## config.mk

```make
export PLATFORM = ihp-sg13g2
export DESIGN_NAME = fifo_drain_arbiter
export DESIGN_NICKNAME = d
export VERILOG_FILES = /design/src/rtl/fifo_drain_arbiter.sv
export SDC_FILE = /design/constraint.sdc
export NUM_CORES = 1
export LEC_CHECK = 0
export BUFFER_PORTS_ARGS = -buffer_cell sg13g2_buf_2
export CAP_MARGIN = 20
export CORE_MARGIN = 24
export CORE_UTILIZATION = 41
export CTS_BUF_LIST = sg13g2_buf_4 sg13g2_buf_8
export CTS_CLUSTER_DIAMETER = 100
export DETAILED_ROUTE_END_ITERATION = 10
export GPL_TIMING_DRIVEN = 0
export PLACE_DENSITY = 0.66
export SYNTH_ARGS = -nofsm -noshare
export SYNTH_HDL_FRONTEND = slang
export SYNTH_SLANG_ARGS = --single-unit
export TNS_END_PERCENT = 50
```

## constraint.sdc

```tcl
create_clock -name clk_i -period 1.5 [get_ports clk_i]
set_input_delay 0.3 -clock clk_i [delete_from_list [all_inputs] [get_ports clk_i]]
set_output_delay 0.3 -clock clk_i [all_outputs]
set_load 0.1 [all_outputs]
```

## src/rtl/fifo_drain_arbiter.sv

```systemverilog
// ---------------------------------------------------------------------------
// fifo_drain_arbiter
//
// Shares one output link between N synchronous input FIFOs. Arbitration is
// round-robin with wormhole locking: the winning input owns the link until
// its tail flit has been read. Read data returns one cycle after the read
// strobe and is captured into a 2-entry output buffer that drives a
// valid/ready link. A read is only issued when the buffer is guaranteed to
// have room for the returning flit, so the buffer never overflows.
//
// Ports:
//   clk_i     in   1        clock
//   rst_i     in   1        reset, asynchronous, active-low
//   empty_i   in   N        per-FIFO empty flags
//   read_o    out  N        per-FIFO read strobes (at most one bit high)
//   data_i    in   N*WIDTH  FIFO read data, slice k = [k*WIDTH +: WIDTH]
//   data_o    out  WIDTH    head flit of the output buffer
//   valid_o   out  1        data_o valid
//   ready_i   in   1        link accepts the flit when valid_o & ready_i
//   grant_o   out  N        one-hot current owner, 0 when idle
//   err_o     out  1        sticky watchdog error
//
// Optional feature macro: ARB_WATCHDOG_EN
//   Defined:     a stall counter runs while the owner is empty mid-packet;
//                err_o latches high once it reaches WDOG_CYCLES.
//   Not defined: no counter, err_o is tied to 0.
// ---------------------------------------------------------------------------
module fifo_drain_arbiter #(
  parameter int N           = 4,
  parameter int WIDTH       = 32,
  parameter int TAIL_BIT    = 31,
  parameter int WDOG_CYCLES = 64
) (
  input  logic               clk_i,
  input  logic               rst_i,
  input  logic [N-1:0]       empty_i,
  output logic [N-1:0]       read_o,
  input  logic [N*WIDTH-1:0] data_i,
  output logic [WIDTH-1:0]   data_o,
  output logic               valid_o,
  input  logic               ready_i,
  output logic [N-1:0]       grant_o,
  output logic               err_o
);

  localparam int IDX_W = (N > 1) ? $clog2(N) : 1;
  localparam int SUM_W = IDX_W + 1;
  localparam logic [IDX_W-1:0] LAST_IDX = IDX_W'(N - 1);

  // Reject parameter sets the datapath cannot represent.
  if (N < 2 || N > 16 || TAIL_BIT < 0 || TAIL_BIT >= WIDTH || WDOG_CYCLES < 1) begin : g_bad_params
    $error("fifo_drain_arbiter: unsupported parameter set");
  end

  typedef enum logic {ARB = 1'b0, LOCK = 1'b1} state_t;

  state_t           state_q, state_d;
  logic [IDX_W-1:0] owner_q, owner_d;
  logic [IDX_W-1:0] rr_q, rr_d;
  logic             inflight_q, inflight_d;
  logic [WIDTH-1:0] buf_q [2];
  logic [WIDTH-1:0] buf_d [2];
  logic             wr_ptr_q, wr_ptr_d;
  logic             rd_ptr_q, rd_ptr_d;
  logic [1:0]       count_q, count_d;

  logic [WIDTH-1:0] data_arr [N];
  logic [WIDTH-1:0] owner_flit;
  logic             tail_in_flight;
  logic             pop;
  logic [2:0]       used;
  logic             slot_free;
  logic             arb_found;
  logic [IDX_W-1:0] arb_idx;
  logic [SUM_W-1:0] cand;
  logic             rd_en;
  logic [IDX_W-1:0] rd_idx;

  genvar gi;
  for (gi = 0; gi < N; gi++) begin : g_slice
    assign data_arr[gi] = data_i[gi*WIDTH +: WIDTH];
  end

  // A flit in flight always belongs to the current owner: reads are only
  // issued in the owner's name, and the owner changes only in ARB, where
  // nothing is in flight.
  assign owner_flit     = data_arr[owner_q];
  assign tail_in_flight = inflight_q & owner_flit[TAIL_BIT];

  assign valid_o = (count_q != 2'd0);
  assign data_o  = buf_q[rd_ptr_q];
  assign pop     = valid_o & ready_i;

  // Credit: stored flits plus the one returning, minus the one leaving now.
  assign used      = {1'b0, count_q} + {2'b00, inflight_q} - {2'b00, pop};
  assign slot_free = (used < 3'd2);

  // Round-robin search starting at rr_q, wrapping modulo N.
  always_comb begin
    arb_found = 1'b0;
    arb_idx   = '0;
    cand      = '0;
    for (int i = 0; i < N; i++) begin
      cand = {1'b0, rr_q} + SUM_W'(i);
      if (cand >= SUM_W'(N)) cand = cand - SUM_W'(N);
      if (!arb_found && !empty_i[cand[IDX_W-1:0]]) begin
        arb_found = 1'b1;
        arb_idx   = cand[IDX_W-1:0];
      end
    end
  end

  // State and datapath registers.
  always_ff @(posedge clk_i or negedge rst_i) begin
    if (!rst_i) begin
      state_q    <= ARB;
      owner_q    <= '0;
      rr_q       <= '0;
      inflight_q <= 1'b0;
      buf_q[0]   <= '0;
      buf_q[1]   <= '0;
      wr_ptr_q   <= 1'b0;
      rd_ptr_q   <= 1'b0;
      count_q    <= '0;
    end else begin
      state_q    <= state_d;
      owner_q    <= owner_d;
      rr_q       <= rr_d;
      inflight_q <= inflight_d;
      buf_q      <= buf_d;
      wr_ptr_q   <= wr_ptr_d;
      rd_ptr_q   <= rd_ptr_d;
      count_q    <= count_d;
    end
  end

  // Next-state logic.
  always_comb begin
    state_d    = state_q;
    owner_d    = owner_q;
    rr_d       = rr_q;
    inflight_d = rd_en;
    buf_d      = buf_q;
    wr_ptr_d   = wr_ptr_q;
    rd_ptr_d   = rd_ptr_q;
    count_d    = count_q + {1'b0, inflight_q} - {1'b0, pop};
    case (state_q)
      ARB: begin
        if (rd_en) begin
          state_d = LOCK;
          owner_d = rd_idx;
        end
      end
      LOCK: begin
        if (tail_in_flight) begin
          state_d = ARB;
          rr_d    = (owner_q == LAST_IDX) ? '0 : owner_q + IDX_W'(1);
        end
      end
    endcase
    if (inflight_q) begin
      buf_d[wr_ptr_q] = owner_flit;
      wr_ptr_d        = ~wr_ptr_q;
    end
    if (pop) rd_ptr_d = ~rd_ptr_q;
  end

  // Output logic. Strobes and grant are combinational from state, so they
  // are forced low while reset is held to make reset take effect at once.
  always_comb begin
    rd_en   = 1'b0;
    rd_idx  = owner_q;
    read_o  = '0;
    grant_o = '0;
    case (state_q)
      ARB: begin
        if (arb_found && slot_free) begin
          rd_en            = 1'b1;
          rd_idx           = arb_idx;
          grant_o[arb_idx] = 1'b1;
        end
      end
      LOCK: begin
        grant_o[owner_q] = 1'b1;
        if (!tail_in_flight && !empty_i[owner_q] && slot_free) rd_en = 1'b1;
      end
    endcase
    if (rd_en) read_o[rd_idx] = 1'b1;
    if (!rst_i) begin
      read_o  = '0;
      grant_o = '0;
    end
  end

`ifdef ARB_WATCHDOG_EN
  localparam int WD_W = $clog2(WDOG_CYCLES + 1);
  localparam logic [WD_W-1:0] WD_LIMIT = WD_W'(WDOG_CYCLES);

  logic [WD_W-1:0] wdog_q, wdog_d;
  logic            err_q, err_d;

  always_ff @(posedge clk_i or negedge rst_i) begin
    if (!rst_i) begin
      wdog_q <= '0;
      err_q  <= 1'b0;
    end else begin
      wdog_q <= wdog_d;
      err_q  <= err_d;
    end
  end

  // Counts only true stalls: owner empty with nothing returning. Saturates
  // at the limit so the error stays latched without wrapping.
  always_comb begin
    wdog_d = wdog_q;
    err_d  = err_q;
    if (state_q != LOCK || rd_en) begin
      wdog_d = '0;
    end else if (empty_i[owner_q] && !inflight_q && wdog_q != WD_LIMIT) begin
      wdog_d = wdog_q + WD_W'(1);
    end
    if (wdog_d == WD_LIMIT) err_d = 1'b1;
  end

  assign err_o = err_q;
`else
  assign err_o = 1'b0;
`endif

endmodule

```

# After elaboration in Yosys (flattened, before gate mapping)
# Cells that the tools add are included.
totals:
  input_bits: 135
  output_inout_bits: 42
  regBits: 74
  word_cells: 120
classes:
  n_reduce_logical: 20
  eq_ne: 1
  n_bitwise: 8
  addsub: 12
  order_cmp: 19
  n_mux: 51
op_table:
  columns: ["operator", "count"]
  rows:
  - ["$mux W32", 6]
  - ["$bmux W32 S2", 1]
  - ["$bwmux W64", 1]
  - ["$demux W32 S1", 1]
  - ["$mux W2", 11]
  - ["$lt A2 B3 Y1 const B", 7]
  - ["$mux W1", 16]
  - ["$mux W4", 4]
  - ["$ge A3 B3 Y1 const B", 4]
  - ["$bmux W1 S2", 5]
  - ["$logic_and A1 B1 Y1", 10]
  - ["$pmux W4 S2", 1]
  - ["$sub A2 B1 Y2 const B", 4]
  - ["$logic_not A1 Y1", 7]
  - ["$add A2 B2 Y3 const B", 2]
  - ["$demux W1 S2", 3]
  - ["$ge A2 B1 Y1 const B", 3]
  - ["$ge A2 B2 Y1 const B", 2]
  - ["$not A1 Y2", 2]
  - ["$pmux W1 S2", 2]
  - ["$reduce_and A2 Y1", 2]
  - ["$add A2 B1 Y3", 1]
  - ["$add A2 B1 Y3 const B", 1]
  - ["$ge A2 B3 Y1 const B", 1]
  - ["11 further kinds", 14]

# Longest topological paths before layout
depth:
  depth_word: 23
  mapped_depth: 6
  ltp_nobuf: 5

# Worst setup path after synthesis
# OpenSTA, ideal clock, no wires.
synth_path:
  path_kind: "reg2out"
  start: "register inflight_q"
  end: "output port grant_o[1]"
  required_time_ns: 1.200
  t_arrival_ns: 1.574
  stages_incl_launch_ff: 7
  path_slack_ns: -0.374
  path_buffers: 1
  cell_sequence: "dfrbpq_1 > buf_16 > nor2b_2 > o21ai_1 > nand4_1 > or2_1 > o21ai_1"
synth_between:
  elab_chain_cells: 7
synth_lines:
  columns: ["element", "line_no", "text"]
  rows:
  - ["from (decl)", "60", "logic inflight_q, inflight_d;"]
  - ["from (signal assigned)", "129", "inflight_q <= inflight_d;"]
  - ["$add A2 B1 Y3", "95", "assign used = {1'b0, count_q} + {2'b00, inflight_q} - {2'b00, pop};"]
  - ["$sub A3 B1 Y3", "95", null]
  - ["$lt A3 B2 Y1", "96", "assign slot_free = (used < 3'd2);"]
  - ["$logic_and A1 B1 Y1", "177", "if (arb_found && slot_free) begin"]
  - ["$mux W4", "177", null]
  - ["$pmux W4 S2", "175", "case (state_q)"]
  - ["$mux W4", "189", "if (!rst_i) begin"]
  - ["to (decl)", "42", "output logic [N-1:0] grant_o,"]
# Every way passes these cells.

# Worst setup path after layout
layout_path:
  start: "register owner_q[0]"
  end: "output port read_o[1]"
layout_between:
  elab_chain_cells: 12
  word_cells_on_any_way: 22
  classes_between: "2 x order compare; 13 x mux; 2 x bitwise; 5 x reduce/logical"
layout_lines:
  columns: ["element", "line_no", "text"]
  rows:
  - ["from (decl)", "58", "logic [IDX_W-1:0] owner_q, owner_d;"]
  - ["from (signal assigned)", "127", "owner_q <= owner_d;"]
  - ["$not A2 Y3 (not written as such)", "87", "assign owner_flit = data_arr[owner_q];"]
  - ["$bmux W32 S2", "87", null]
  - ["$mux W32 (not written as such) (2 in series)", "87", null]
  - ["$and A1 B1 Y1", "88", "assign tail_in_flight = inflight_q & owner_flit[TAIL_BIT];"]
  - ["$logic_not A1 Y1", "185", "if (!tail_in_flight && !empty_i[owner_q] && slot_free) rd_en = 1'b1;"]
  - ["$logic_and A1 B1 Y1 (2 in series)", "185", null]
  - ["$mux W1", "185", null]
  - ["$pmux W1 S2", "175", null]
  - ["$mux W4 *", "188", "if (rd_en) read_o[rd_idx] = 1'b1;"]
  - ["$mux W4 *", "189", null]
  - ["to (decl)", "37", "output logic [N-1:0] read_o,"]
# Every way passes the cells marked *; elsewhere a longest branch is shown, timed or not. The select of a mux whose other input is x is not followed.

==> reports/results.txt <==
status -> complete, but fails checks
failing checks -> fanout limit, setup timing
# DRC -> 0
final std cell area, no fill -> 0.01044 mm²
clock slew seen by the registers of the worst setup and hold paths -> 30 ps
Final Hold Viols -> 0
pwr dens -> 1290 mW/mm²
Post-Place Cells -> 508
Buffers on Ports -> 175
Final setup viols -> 9
clk buf depth -> 2
Setup CP Type -> reg2out
Metal2 WL -> 10,680 µm
global-route wire length before repair -> 29,060 µm
CTS Sinks -> 74
cell taking the most area after synthesis -> dfrbpq_1
wire per inst -> 35.04 µm
total routing usage reported by global routing -> 7.846%
core box area -> 0.01797 mm²
Critical Path, Cell by Cell -> buf_8 -> mux4_1 -> a21oi_2 -> buf_2 -> nand4_1 -> o21ai_1 -> nor2b_2 -> buf_8
Seq/Total Area, Yosys -> 47.81%
DRT Wirelength -> 19,800 µm
leakage -> 558.3 nW
r2r worst-path depth -> 17
antenna-violating nets left -> 0
fin. max-slew vios -> 0
Critical path origin -> owner_q[0]
fin crit period -> 1788 ps
critical path endpoint -> read_o[1]
Crit path arrival time -> 1490 ps
initial drt markers -> 119
Critical Path Max Stage Delay -> 230 ps
CTS tree -> built
CP Data Required Time -> 1200 ps
Critical Path Fanout Max -> 2
Setup crit end kind -> output port
pin count of the biggest net entering global routing -> 17
max-fanout violation count -> 1
Peak VDD IR -> 13.70 mV
DP Area -> 0.009393 mm²
fmax -> 559.4 MHz
internal power -> 0.008266 W
Root Driver -> buf_4
Die W -> 184.0 µm
Max-slew headroom -> 88.58%
flop and latch count out of synthesis -> 74
NetSw -> 0.005198 W
Initial Utilization -> 42.19%
Finished Core Util -> 58.10%
Logic pwr share -> 56.7%
Detail Route Metal4 WL -> 244 µm
mapped cell area -> 0.007582 mm²
Distinct cells, synth -> 25
ANT cells -> 0
reg2reg end -> inflight_q
drt pass-1 iters -> 4
Critical Path Stages -> 8
max-cap viol count -> 0
hpwl dp -> 16,160 µm
Worst Path Buf+Inv -> 3
# hold bufs at CTS -> 0
Net Count, Synth -> 438
num ports -> 177
main area contributors after synthesis -> dfrbpq_1, mux2_1, mux4_1
grt total ovfl -> 0
# rows -> 35
final worst setup slack -> -287.5 ps
Final GP Congestion -> 0.5913
nets -> 687
via count -> 3,300
Synth Instances -> 303
routed vias/inst -> 5.841
syn_area_per_cell -> 25.02 µm²
Worst R2R Setup Slack -> -180 ps
Area Overhead vs Synth -> 37.71%
vias in the first global route -> 3,772
sw frac -> 38.60%
Max Clock Skew -> 3.865 ps
CP Launch Type -> flip-flop
CP top delay family -> buffers and inverters
Synth top area share -> 47.81%
clock group share of total power -> 10.3%
Num CTS Buffers -> 17
RSZ-0062 raised after global routing -> yes
crit share post-route -> 119.2%
Most used DFF post-synth -> dfrbpq_1
worst skew pair latency -> 330 ps
initial antenna violation count -> 0
CP max stage cell -> mux4_1
CTS H-tree lvls -> 4
R2R Path Start -> owner_q[0]
sequential power share -> 33.0%
full die area -> 0.03385 mm²
Chip Height -> 184.0 µm
share of cells above drive strength 1 -> 41.06%
WL Metal3 -> 8877 µm
Hold Crit Class -> in2reg
tap cells -> 0
actual slew at the worst max-slew pin -> 286.3 ps
final hold slack -> 197.4 ps
Yosys Warn Count -> 1
Non-Filler Instances -> 565
CP most frequent cell -> buf_8
## what timing repair did
action / 4_1_cts / 5_1_grt
gates resized for setup: 76 / 14
setup endpoints to repair: 68 / 37
setup buffers: 34 / 4
gates cloned: 0 / 0
pin swaps: 9 / 2
## cells in the mapped netlist (2+ instances only)
cell type / number
or2_1: 3
xor2_1: 3
buf_1: 16
mux4_1: 33
inv_1: 2
nor2b_1: 6
a21o_1: 2
a21oi_1: 8
buf_4: 3
and3_1: 2
nand2_1: 10
buf_2: 4
o21ai_1: 14
and2_1: 5
nor2_1: 3
nand2b_1: 8
mux2_1: 97
dfrbpq_1: 74
nand4_1: 4
## kinds of logic (layout without fill, tap and decap cells)
logic type / after synthesis / count (layout) / synth area share, %
buffers and inverters: 26 / 288 / 3.326
muxes: 130 / 130 / 39.79
and+or+nand+nor: 44 / 44 / 5.240
AOI/OAI and AO/OA: 24 / 24 / 2.967
other: 1 / 1 / 0.09572
xor gates and xnor gates: 4 / 4 / 0.7657
DFF: 74 / 74 / 47.81
## worst min path at each step
stage	start	to	slack, ps	depth (start not counted)
after floorplan	wr_ptr_q	wr_ptr_q	270	1
after global placement	wr_ptr_q	wr_ptr_q	280	1
after detailed placement	wr_ptr_q	wr_ptr_q	280	1
after CTS	ready_i	rd_ptr_q	190	3
after global routing	ready_i	rd_ptr_q	180	3
final	ready_i	rd_ptr_q	200	3
## worst min-delay path, cell delays in order
cell and delay [ps]:
buf_2 80, nand2_1 50, xnor2_1 60
## flip-flops by register name (all words and copies together), names as in the netlist
register	count
buf_q	64
count_q	2
owner_q	2
rr_q	2
inflight_q	1
rd_ptr_q	1
state_q	1
wr_ptr_q	1
## through the flow
step	setup slack [ps]	total power, W	TNS, ps
after floorplan	-360.0	0.009920	-1969
after global placement	-856.5	0.01124	-6576
after detailed placement	-550.4	0.01144	-12490
after CTS	-227.2	0.01353	-1970
after global routing	-396.3	0.01406	-3078
final	-287.5	0.01347	-2048
## final cells by class
class / instances / area [µm²]
fillers: 923 / 7530
multi-input cells: 202 / 3723
flip-flops and latches: 74 / 3632
repair buffers: 233 / 2380
clock buffers: 17 / 391.9
plain buffers: 21 / 214.1
clock inverters: 15 / 81.65
inverters: 2 / 10.89
tie cells: 1 / 7.258
## cell usage in the layout (no fill, tap or decap), drive strengths merged
| cell | instances |
|---|---|
| buf | 271 |
| mux2 | 97 |
| dfrbpq | 74 |
| mux4 | 33 |
| inv | 17 |
| o21ai | 14 |
| nand2 | 10 |
| nand2b | 8 |
| a21oi | 8 |
| nor2b | 7 |
| and2 | 5 |
| nand4 | 4 |
| or2 | 3 |
| xor2 | 3 |
| nor2 | 3 |
| a21o | 2 |
| and3 | 2 |
| or3 | 1 |
| nand3 | 1 |
| xnor2 | 1 |
| tielo | 1 |
## metal layers
| layer | global-route usage (%) | vias up | part of all wire (%) |
|---|---|---|---|
| Metal1 | - | 1741 | - |
| Metal2 | 19.14 | 1517 | 54 |
| Metal3 | 12.69 | 42 | 45 |
| Metal4 | 0.2791 | 0 | 1.2 |
| Metal5 | 0 | - | 0 |
## power groups by stage
stage / combinational [W] / sequential [W] / clock (W)
3_3_place_gp: 0.00683 / 0.00441 / 0
2_1_floorplan: 0.00559 / 0.00433 / 0
4_1_cts: 0.00766 / 0.00445 / 0.00141
3_5_place_dp: 0.00701 / 0.00444 / 0
5_1_grt: 0.00805 / 0.00452 / 0.00149
6_report: 0.00763 / 0.00444 / 0.00139
Note: power is estimated with default switching activity, not from simulation.
